**src/rtl/y86_pkg.sv**
```systemverilog
// rtl/y86_pkg.sv - Y86-64 icode/status constants, fetch states and length decode
package y86_pkg;

  localparam logic [3:0] I_HALT   = 4'h0;
  localparam logic [3:0] I_NOP    = 4'h1;
  localparam logic [3:0] I_RRMOVQ = 4'h2;
  localparam logic [3:0] I_IRMOVQ = 4'h3;
  localparam logic [3:0] I_RMMOVQ = 4'h4;
  localparam logic [3:0] I_MRMOVQ = 4'h5;
  localparam logic [3:0] I_OPQ    = 4'h6;
  localparam logic [3:0] I_JXX    = 4'h7;
  localparam logic [3:0] I_CALL   = 4'h8;
  localparam logic [3:0] I_RET    = 4'h9;
  localparam logic [3:0] I_PUSHQ  = 4'hA;
  localparam logic [3:0] I_POPQ   = 4'hB;

  localparam logic [1:0] STAT_INS = 2'd0;
  localparam logic [1:0] STAT_AOK = 2'd1;
  localparam logic [1:0] STAT_HLT = 2'd2;
  localparam logic [1:0] STAT_ADR = 2'd3;

  localparam logic [3:0] RNONE = 4'hF;

  typedef enum logic [1:0] {S_SEL, S_REQ, S_OUT, S_HALT} fetch_state_e;

  // Instruction length in bytes; 0 marks an invalid icode.
  function automatic logic [3:0] insn_len(input logic [3:0] icode);
    case (icode)
      I_HALT, I_NOP, I_RET:             insn_len = 4'd1;
      I_RRMOVQ, I_OPQ, I_PUSHQ, I_POPQ: insn_len = 4'd2;
      I_JXX, I_CALL:                    insn_len = 4'd9;
      I_IRMOVQ, I_RMMOVQ, I_MRMOVQ:     insn_len = 4'd10;
      default:                          insn_len = 4'd0;
    endcase
  endfunction

endpackage

```
**src/rtl/y86_insn_align.sv**
```systemverilog
// rtl/y86_insn_align.sv - splits fetched bytes 1..9 into rA/rB/valC, computes valP and predicted PC
module y86_insn_align
  import y86_pkg::*;
#(
  parameter int ADDR_W  = 64,
  parameter int MAX_LEN = 10
) (
  input  logic [(MAX_LEN-1)*8-1:0] insn_tail,
  input  logic [3:0]               icode,
  input  logic [3:0]               nbytes,
  input  logic [ADDR_W-1:0]        pc,
  output logic [3:0]               ra,
  output logic [3:0]               rb,
  output logic [63:0]              valc,
  output logic [ADDR_W-1:0]        valp,
  output logic [ADDR_W-1:0]        pc_predict
);

  logic [3:0] len;

  // Fields only appear once every byte that carries them has arrived.
  always_comb begin
    len  = insn_len(icode);
    ra   = RNONE;
    rb   = RNONE;
    valc = '0;
    if ((len == 4'd2 || len == 4'd10) && nbytes >= 4'd2) begin
      ra = insn_tail[7:4];
      rb = insn_tail[3:0];
    end
    if (nbytes == len && len == 4'd9)       valc = insn_tail[63:0];
    else if (nbytes == len && len == 4'd10) valc = insn_tail[71:8];
    valp       = pc + ADDR_W'(len);
    pc_predict = (icode == I_JXX || icode == I_CALL) ? valc[ADDR_W-1:0] : valp;
  end

endmodule

```
**src/rtl/y86_fetch_unit.sv**
```systemverilog
// rtl/y86_fetch_unit.sv - Y86-64 fetch stage: PC select, byte-serial imem read, decode handoff
module y86_fetch_unit
  import y86_pkg::*;
#(
  parameter int ADDR_W  = 64,
  parameter int MAX_LEN = 10
) (
  input  logic              clk,
  input  logic              reset,
  input  logic [ADDR_W-1:0] F_predPC,
  input  logic [3:0]        M_icode,
  input  logic              M_Cnd,
  input  logic [ADDR_W-1:0] M_valA,
  input  logic [3:0]        W_icode,
  input  logic [ADDR_W-1:0] W_valM,
  input  logic              ret_pending,
  output logic              imem_req,
  output logic [ADDR_W-1:0] imem_addr,
  input  logic              imem_ack,
  input  logic [7:0]        imem_rdata,
  input  logic              imem_err,
  output logic              out_valid,
  input  logic              out_ready,
  output logic [3:0]        f_icode,
  output logic [3:0]        f_ifun,
  output logic [3:0]        f_rA,
  output logic [3:0]        f_rB,
  output logic [63:0]       f_valC,
  output logic [ADDR_W-1:0] f_valP,
  output logic [ADDR_W-1:0] f_PC_PREDICT,
  output logic [1:0]        f_stat,
  output logic              f_busy
);

  fetch_state_e              state_q, state_d;
  logic [ADDR_W-1:0]         pc_q, pc_d;
  logic [3:0]                k_q, k_d;
  logic [(MAX_LEN-1)*8-1:0]  tail_q, tail_d;
  logic [3:0]                icode_q, icode_d, ifun_q, ifun_d;
  logic [3:0]                ra_q, ra_d, rb_q, rb_d;
  logic [63:0]               valc_q, valc_d;
  logic [ADDR_W-1:0]         valp_q, valp_d, pred_q, pred_d;
  logic [1:0]                stat_q, stat_d;
  logic [3:0]                cur_icode, cur_len;
  logic                      done;
  logic [3:0]                al_ra, al_rb;
  logic [63:0]               al_valc;
  logic [ADDR_W-1:0]         al_valp, al_pred;

  // Aligner sees the buffer including the byte landing this cycle.
  y86_insn_align #(.ADDR_W(ADDR_W), .MAX_LEN(MAX_LEN)) u_align (
    .insn_tail  (tail_d),
    .icode      (icode_d),
    .nbytes     (k_d),
    .pc         (pc_q),
    .ra         (al_ra),
    .rb         (al_rb),
    .valc       (al_valc),
    .valp       (al_valp),
    .pc_predict (al_pred)
  );

  always_comb begin
    pc_d    = pc_q;
    k_d     = k_q;
    tail_d  = tail_q;
    icode_d = icode_q;
    ifun_d  = ifun_q;
    if (state_q == S_SEL && !ret_pending) begin
      if (M_icode == I_JXX && !M_Cnd) pc_d = M_valA;
      else if (W_icode == I_RET)      pc_d = W_valM;
      else                            pc_d = F_predPC;
      k_d     = '0;
      tail_d  = '0;
      icode_d = I_HALT;
      ifun_d  = '0;
    end else if (state_q == S_REQ && imem_ack && !imem_err) begin
      k_d = k_q + 4'd1;
      if (k_q == 4'd0) begin
        icode_d = imem_rdata[7:4];
        ifun_d  = imem_rdata[3:0];
      end else begin
        tail_d[8*(int'(k_q)-1) +: 8] = imem_rdata;
      end
    end
  end

  always_comb begin
    state_d   = state_q;
    stat_d    = stat_q;
    ra_d      = ra_q;
    rb_d      = rb_q;
    valc_d    = valc_q;
    valp_d    = valp_q;
    pred_d    = pred_q;
    done      = 1'b0;
    cur_icode = (k_q == 4'd0) ? imem_rdata[7:4] : icode_q;
    cur_len   = insn_len(cur_icode);
    case (state_q)
      S_SEL: if (!ret_pending) state_d = S_REQ;
      S_REQ: if (imem_ack) begin
        done = 1'b1;
        if (imem_err)                stat_d = STAT_ADR;
        else if (cur_len == 4'd0)    stat_d = STAT_INS;
        else if (k_d == cur_len)     stat_d = (cur_icode == I_HALT) ? STAT_HLT : STAT_AOK;
        else                         done   = 1'b0;
      end
      S_OUT: if (out_ready) state_d = (stat_q == STAT_AOK) ? S_SEL : S_HALT;
      default: ;
    endcase
    if (done) begin
      state_d = S_OUT;
      ra_d    = al_ra;
      rb_d    = al_rb;
      valc_d  = al_valc;
      valp_d  = al_valp;
      pred_d  = al_pred;
    end
  end

  always_ff @(posedge clk) begin
    if (reset) begin
      state_q <= S_SEL;
      pc_q    <= '0;
      k_q     <= '0;
      tail_q  <= '0;
      icode_q <= '0;
      ifun_q  <= '0;
      ra_q    <= RNONE;
      rb_q    <= RNONE;
      valc_q  <= '0;
      valp_q  <= '0;
      pred_q  <= '0;
      stat_q  <= STAT_AOK;
    end else begin
      state_q <= state_d;
      pc_q    <= pc_d;
      k_q     <= k_d;
      tail_q  <= tail_d;
      icode_q <= icode_d;
      ifun_q  <= ifun_d;
      ra_q    <= ra_d;
      rb_q    <= rb_d;
      valc_q  <= valc_d;
      valp_q  <= valp_d;
      pred_q  <= pred_d;
      stat_q  <= stat_d;
    end
  end

  assign imem_req     = (state_q == S_REQ);
  assign imem_addr    = pc_q + ADDR_W'(k_q);
  assign out_valid    = (state_q == S_OUT);
  assign f_busy       = (state_q != S_OUT);
  assign f_icode      = icode_q;
  assign f_ifun       = ifun_q;
  assign f_rA         = ra_q;
  assign f_rB         = rb_q;
  assign f_valC       = valc_q;
  assign f_valP       = valp_q;
  assign f_PC_PREDICT = pred_q;
  assign f_stat       = stat_q;

endmodule

```
**config.mk**
```make
export PLATFORM = asap7
export DESIGN_NAME = y86_fetch_unit
export DESIGN_NICKNAME = d
export VERILOG_FILES = /design/src/rtl/y86_pkg.sv /design/src/rtl/y86_insn_align.sv /design/src/rtl/y86_fetch_unit.sv
export SDC_FILE = /design/constraint.sdc
export NUM_CORES = 1
export LEC_CHECK = 0
export ABC_AREA = 1
export ABC_CLOCK_PERIOD_IN_PS = 690
export BUFFER_PORTS_ARGS = -buffer_cell BUFx2_ASAP7_75t_R
export CORE_AREA = 3 3 32.1 46.8
export CORNER = BC
export DETAILED_ROUTE_END_ITERATION = 8
export DIE_AREA = 0 0 35.1 49.8
export PLACE_DENSITY_LB_ADDON = 0.15
export SLEW_MARGIN = 20
export SYNTH_ARGS = -nofsm -noshare
export SYNTH_HDL_FRONTEND = slang
export SYNTH_HIERARCHICAL = 1
export SYNTH_MINIMUM_KEEP_SIZE = 0
export SYNTH_SLANG_ARGS = --single-unit
```
**constraint.sdc**
```tcl
# times in ps, capacitances in fF
create_clock -name clk -period 690 [get_ports clk]
set_clock_uncertainty 10 [all_clocks]
set_input_delay 172.5 -clock clk [delete_from_list [all_inputs] [get_ports clk]]
set_output_delay 172.5 -clock clk [all_outputs]
set_load 2 [all_outputs]
```
==> flow_metrics.env, run 1 <==
export IMPL_cts_hold_buf=0
export IMPL_grt_max_degree=79
export IMPL_clock_latency_ps=68
export IMPL_cts_htree_levels=1
export IMPL_cts_resized=0
export IMPL_vdd_ir_drop_max_uv=2580
export IMPL_whs_endpoint="f_stat[0]"
export IMPL_hold_viol=0
export IMPL_synthesis_area_um2=377
export IMPL_setup_ws_ps=82.2
export IMPL_rows=161
export IMPL_core_um2=1260
export IMPL_grt_total_usage_pct=9.25
export IMPL_r2r_end="f_PC_PREDICT[50]"
export IMPL_fin_util_pct=33.6
export IMPL_die_area_um2=1750
export IMPL_finalCritPeriodShare_pct=88.1
export IMPL_cts_setup_buffers=0
export IMPL_ant_nets=0
export IMPL_vias_per_cell=7.70
export IMPL_clk_pin_slew_ps=15
export IMPL_drc=0
export IMPL_p_leak_nw=269
export IMPL_yosysSeqAreaShare_pct=27.2
export IMPL_max_slew_margin_pct=19.5
export IMPL_wl_per_cell_um=3.70
export IMPL_fmax_mhz=1650
export IMPL_drive_gt1_share_pct=32.2
export IMPL_holdPathStages=1
export IMPL_synth_warning_count=33
export IMPL_setup_total_negative_slack_ps=0
export IMPL_io_pins=492
export IMPL_min_path_type="reg -> reg"
export IMPL_routed_wl_m3_mm=6.75
export IMPL_gp_congestion=0.595
export IMPL_crit_path_start_kind="register"
export IMPL_critPathKind="reg -> out"
export IMPL_r2r_slack_ps=109
export IMPL_area_growth_pct=12.5
export IMPL_ys_seq_elements=352
export IMPL_wl_mm=14.1
export IMPL_slew_violations=0
export IMPL_cts_tree="built"
export IMPL_clockRootBuffer="BUFx16f"
export IMPL_critPathMaxFanout=8
export IMPL_m2_length_mm=5.03
export IMPL_initial_core_util_pct=29.8
export IMPL_synthCells=3041
export IMPL_period_needed_ps=608
export IMPL_reg2reg_from="k_q[1]"
export IMPL_die_h_um=49.8
export IMPL_fp_dieW_um=35.1
export IMPL_diodes=0
export IMPL_maxCapViolCount=0
export IMPL_reg2reg_depth=23
export IMPL_cp_arrival_ps=425
export IMPL_cts_path_max_buffers=3
export IMPL_crit_path_end_kind="output pin"
export IMPL_setup_viol=0
export IMPL_hold_start="f_stat[0]"
export IMPL_numCtsBuffers=21
export IMPL_dp_hpwl_mm=11.3
export IMPL_first_global_vias=25900
export IMPL_tightest_slew_ps=258
export IMPL_p_per_area_nw_per_um2=5330
export IMPL_drt_first_iter_violations=539
export IMPL_rsz0062_at_grt="false"
export IMPL_synth_nets=3258
export IMPL_synth_cell_types=41
export IMPL_drt_first_pass_iters=5
export IMPL_crit_required_ps=507
export IMPL_clock_sink_count=352
export IMPL_vias=29300
export IMPL_dp_slack_ps=37.3
export IMPL_port_buffers=491
export IMPL_m4_wirelength_mm=1.67
export IMPL_outcome="completed"
export IMPL_avgSynthCellArea_um2=0.124
export IMPL_num_nets_final=3605
export IMPL_grt_pass1_wl_mm=19.2
export IMPL_grt_ovfl_total=0
-- critical path, cell delays in order, from the launching register on --
cell	delay, ps
DFFHQNx1	68
INVx2	29
FAx1	26
INVx1	15
AOI211x1	11
AO21x1	18
NOR2x1	24
AND2x2	29
NAND2x1	22
NOR2x1	31
NAND2x1	30
NOR2x1	13
NAND2x1	10
NAND2x1	7
BUFx2	17
-- sequential cells by signal (all words and copies together) (netlist names), 4 cells and up --
| register | cells |
|---|---|
| f_rA | 4 |
| f_rB | 4 |
| f_valP | 64 |
| f_valC | 64 |
| pc_q | 64 |
| k_q | 4 |
| f_PC_PREDICT | 64 |
| f_icode | 4 |
| tail_q | 72 |
| f_ifun | 4 |
-- Yosys cell counts, drive strengths merged --
master  count  share of area [%]
OA211     108                3.3
OR3         4              0.093
OAI21     321                9.9
OAI22       1              0.039
AO32      131                4.1
NOR2      118                2.8
OR4        15               0.41
INV       499                5.9
DFFHQN    352                 27
AND3       94                2.2
NAND2     159                3.8
OR5         6               0.19
OR2        13               0.30
XOR2       90                3.8
BUF       237                5.5
XNOR2      16               0.68
AOI211      1              0.046
NAND3     233                 12
AO21      127                3.0
NOR3       20               0.85
OA21       44                1.2
AND4       52                1.4
AND5       18               0.56
FA          2               0.11
AO22       16               0.57
AOI21     233                7.2
AND2      131                3.0
-- routing by layer --
metal  track usage, %  up-vias  part of all wire, %
M7                  0        -                    0
M6                  0        0                    0
M5               2.62        0                  4.5
M4               4.92      301                   12
M3               19.0     1507                   48
M2               18.5    16500                   36
M1                  -    11000                    -
-- metrics by stage --
stage	power (mW)	area [um2]	hold slack [ps]	std cells
3_5_place_dp	1.50	411	30.7	3765
5_1_grt	2.32	424	32.8	3805
4_1_cts	2.28	423	31.1	3802
2_1_floorplan	1.38	377	27.6	3041
6_report	2.26	424	30.5	3805
3_3_place_gp	1.50	411	30.5	3765
-- final cells by class --
cell class | instances | area (um2)
clock buffer | 28 | 10.6
clock inverter | 9 | 1.52
fill | 6287 | 839
inverter | 499 | 22.1
multi-input combinational | 1953 | 232
sequential | 352 | 103
tap | 403 | 11.8
timing repair buffer | 561 | 43.7
-- kinds of logic after synthesis --
kind of cell	after synthesis	share of synthesized area, %
buf+inv	736	11.3
xor+xnor	106	4.52
compound gates	982	29.4
simple gates	863	27.4
flops	352	27.2
fa+ha+maj	2	0.108
-- cells in the final DEF, fill, tap and decap left out, types with 54 or more instances in the layout --
| cell type | count |
|---|---|
| BUFx2 | 490 |
| INVx1 | 482 |
| DFFHQNx1 | 352 |
| OAI21x1 | 321 |
| AOI21x1 | 233 |
| NAND3x1 | 179 |
| NAND2x1 | 152 |
| AND2x2 | 131 |
| AO32x1 | 131 |
| AO21x1 | 124 |
| NOR2x1 | 112 |
| OA211x2 | 108 |
| AND3x1 | 93 |
| XOR2x2 | 90 |
| NAND3x2 | 54 |
-- how the worst max path moves through the flow --
| stage | from | end | slack [ps] | cells after the start |
|---|---|---|---|---|
| after floorplan | ret_pending | f_PC_PREDICT[47] | 83 | 27 |
| after global placement | imem_err | f_PC_PREDICT[47] | 37 | 25 |
| after detailed placement | imem_err | f_PC_PREDICT[47] | 37 | 25 |
| after CTS | k_q[1] | imem_addr[44] | 75 | 14 |
| after global routing | k_q[1] | imem_addr[44] | 62 | 14 |
| final | k_q[1] | imem_addr[44] | 82 | 14 |
-- power by group --
group / switching [mW] / internal, mW / leakage (nW)
registers: 0.0194 / 0.814 / 57.6
logic: 0.430 / 0.209 / 200
clock network: 0.319 / 0.469 / 11.6
No activity file was read; power rests on OpenSTA's default activity.
==> run 2: changes to the inputs <==
--- a/config.mk
+++ b/config.mk
@@ -5,13 +5,12 @@
 export SDC_FILE = /design/constraint.sdc
 export NUM_CORES = 1
 export LEC_CHECK = 0
-export ABC_AREA = 1
 export ABC_CLOCK_PERIOD_IN_PS = 690
 export BUFFER_PORTS_ARGS = -buffer_cell BUFx2_ASAP7_75t_R
-export CORE_AREA = 3 3 32.1 46.8
+export CORE_AREA = 3 3 31.6 46.1
 export CORNER = BC
 export DETAILED_ROUTE_END_ITERATION = 8
-export DIE_AREA = 0 0 35.1 49.8
+export DIE_AREA = 0 0 34.6 49.1
 export PLACE_DENSITY_LB_ADDON = 0.15
 export SLEW_MARGIN = 20
 export SYNTH_ARGS = -nofsm -noshare
==> constraint.sdc (replaced) <==
# times in ps, capacitances in fF
create_clock -name clk -period 690 [get_ports clk]
set_clock_uncertainty 10 [all_clocks]
set_input_delay 138 -clock clk [delete_from_list [all_inputs] [get_ports clk]]
set_output_delay 138 -clock clk [all_outputs]
set_load 2 [all_outputs]
==> flow_metrics.env, run 2 <==
export IMPL_p_int_mw=1.57
export IMPL_core_um2=1220
export IMPL_port_buffers=491
export IMPL_most_common_layout_cells="BUFx2 (492), INVx1 (361), DFFHQNx1 (352)"
export IMPL_m4_wirelength_mm=1.99
export IMPL_cts_htree_levels=1
export IMPL_diodes=0
export IMPL_synth_most_common_cell="INVx1"
export IMPL_max_slew_margin_pct=15.0
export IMPL_avgSynthCellArea_um2=0.131
export IMPL_synth_warning_count=33
export IMPL_vias_per_cell=8.13
export IMPL_netlist_area_leader_share_pct=28.1
export IMPL_wl_mm=13.2
export IMPL_initial_core_util_pct=29.9
export IMPL_async_flop_share_pct=0
export IMPL_setup_viol=0
export IMPL_p_seq_share_pct=39.5
export IMPL_num_nets_final=3247
export IMPL_clock_latency_ps=68
export IMPL_p_per_area_nw_per_um2=5360
export IMPL_synth_top_cell_by_area="DFFHQNx1"
export IMPL_io_pins=492
export IMPL_cts_hold_buf=0
export IMPL_maxCapViolCount=0
export IMPL_cts_tree="built"
export IMPL_setup_total_negative_slack_ps=0
export IMPL_first_global_vias=24800
export IMPL_finalCritPeriodShare_pct=90.6
export IMPL_synth_top_cells_by_area="DFFHQNx1 (28%), AO211x2 (13%), OA211x2 (11%)"
export IMPL_routed_wl_m3_mm=5.87
export IMPL_clock_sink_count=352
export IMPL_cts_resized=0
export IMPL_p_leak_nw=258
export IMPL_m2_length_mm=4.95
export IMPL_wl_per_cell_um=3.84
export IMPL_yosysSeqAreaShare_pct=28.1
export IMPL_synth_commonest_cells="INVx1 (362), DFFHQNx1 (352), OA211x2 (349), AND2x2 (250), BUFx2 (229)"
export IMPL_dp_cells=3399
export IMPL_p_sw_mw=0.604
export IMPL_period_needed_ps=625
export IMPL_grt_pass1_wl_mm=18.0
export IMPL_cp_arrival_ps=477
export IMPL_synthCells=2787
export IMPL_drive_gt1_share_pct=51.7
export IMPL_vias=28000
export IMPL_rows=158
export IMPL_fp_dieW_um=34.6
export IMPL_outcome="completed"
export IMPL_slew_violations=0
export IMPL_stdcell_count=3440
export IMPL_numCtsBuffers=20
export IMPL_critPathKind="reg -> out"
export IMPL_tightest_slew_ps=272
export IMPL_holdPathStages=1
export IMPL_hold_viol=0
export IMPL_critPathMaxFanout=13
export IMPL_grt_total_usage_pct=8.82
export IMPL_synth_flop_cell="DFFHQNx1"
export IMPL_clockRootBuffer="BUFx16f"
export IMPL_die_area_um2=1700
export IMPL_crit_path_end_kind="output pin"
export IMPL_final_common_cell="BUFx2"
export IMPL_synth_cell_types=44
export IMPL_clkPwrFrac_pct=37.7
export IMPL_multiInputGateArea_um2=222
export IMPL_dp_hpwl_mm=10.3
export IMPL_cts_setup_buffers=0
export IMPL_power_switching_share_pct=27.8
export IMPL_register_area_um2=103
export IMPL_combPwrFrac_pct=22.8
export IMPL_max_flop_register="tail_q"
export IMPL_area_growth_pct=11.1
export IMPL_drc=0
export IMPL_clk_pin_slew_ps=17
export IMPL_reg2reg_depth=16
export IMPL_synthesis_area_um2=365
export IMPL_min_path_type="reg -> reg"
export IMPL_fillers=5799
export IMPL_power_mw=2.17
export IMPL_grt_max_degree=93
export IMPL_drt_first_pass_iters=4
export IMPL_die_h_um=49.1
export IMPL_largest_reg_flops=72
export IMPL_rsz0062_at_grt="false"
export IMPL_ant_nets=0
export IMPL_gp_congestion=0.581
export IMPL_ys_seq_elements=352
export IMPL_fmax_mhz=1600
export IMPL_synth_nets=3004
export IMPL_drt_first_iter_violations=512
export IMPL_crit_required_ps=542
export IMPL_cts_path_max_buffers=3
export IMPL_grt_ovfl_total=0
export IMPL_crit_path_start_kind="register"
export IMPL_vdd_ir_drop_max_uv=2690
## run 2: cell types whose count changed after synthesis, moves of 68 or more
cell / before / now
AND2x2: 131 / 250
INVx1: 486 / 362
NAND3x1: 180 / 1
AO21x1: 124 / 56
OA211x2: 108 / 349
NOR2x1: 112 / 23
XNOR2x2: 15 / 85
AO211x2: 0 / 201
AOI211x1: 1 / 89
AOI21x1: 233 / 71
OAI21x1: 321 / 18
AO32x1: 131 / 10
OR3x1: 4 / 72
## run 2: worst paths after layout
| check | start | end | slack (ps) |
|---|---|---|---|
| setup / recovery | k_q[1] | imem_addr[38] | 65 |
| hold / removal | pc_q[16] | pc_q[16] | 33 |
| hold reg to reg | pc_q[16] | pc_q[16] | 33 |
| setup reg to reg | k_q[0] | f_PC_PREDICT[51] | 120 |
## run 2: worst max-delay path, cell delays in order (launching register included)
cell	delay, ps
DFFHQNx1	66
INVx1	39
FAx1	32
MAJx2	29
MAJx2	25
OR4x1	55
OR4x1	45
OR5x1	46
OR3x1	27
XNOR2x2	22
BUFx2	15
## run 2: final cells by class
| class | instances | area share [%] |
|---|---|---|
| Timing Repair Buffer | 527 | 10.1 |
| Sequential cell | 352 | 25.3 |
| Clock inverter | 5 | 0.165 |
| Tap cell | 396 | 2.85 |
| Inverter | 364 | 3.94 |
| Multi-Input combinational cell | 1765 | 54.8 |
| Clock buffer | 31 | 2.86 |
## run 2: stage by stage
stage               util [%]  setup slack (ps)  hold WS [ps]  instance area, um2
finish                  33.3              65.2          33.2                 405
global route            33.3              49.5          34.4                 405
CTS                     33.1              56.9          33.7                 404
detailed placement      32.1              64.8          33.1                 391
global placement        32.1              70.7          32.9                 391
floorplan                  -               143          31.5                 365
## run 2: cell families after synthesis
family,share of synthesized area (%)
AO/OA/AOI/OAI,36.6
buffers and inverters,11.1
adder cells (fa/ha/maj),0.184
XOR/XNOR,5.29
flip-flops,28.1
AND/OR/NAND/NOR,18.7
## run 2: power groups by stage
| stage | logic [mW] | clock network [mW] | registers, mW |
|---|---|---|---|
| 2_1_floorplan | 0.371 | 0 | 0.879 |
| 4_1_cts | 0.497 | 0.825 | 0.861 |
| 5_1_grt | 0.522 | 0.847 | 0.861 |
| 3_5_place_dp | 0.496 | 0 | 0.886 |
| 3_3_place_gp | 0.493 | 0 | 0.886 |
| 6_report | 0.495 | 0.819 | 0.860 |
## run 2: routing by layer
metal  track usage [%]  share of wire (%)  up-vias
M5                1.76                2.9        2
M2                18.6                 37    15800
M4                6.09                 15      222
M6                   0                  0        0
M7                   0                  0        -
M1                   -                  -    10300
M3                16.8                 44     1621
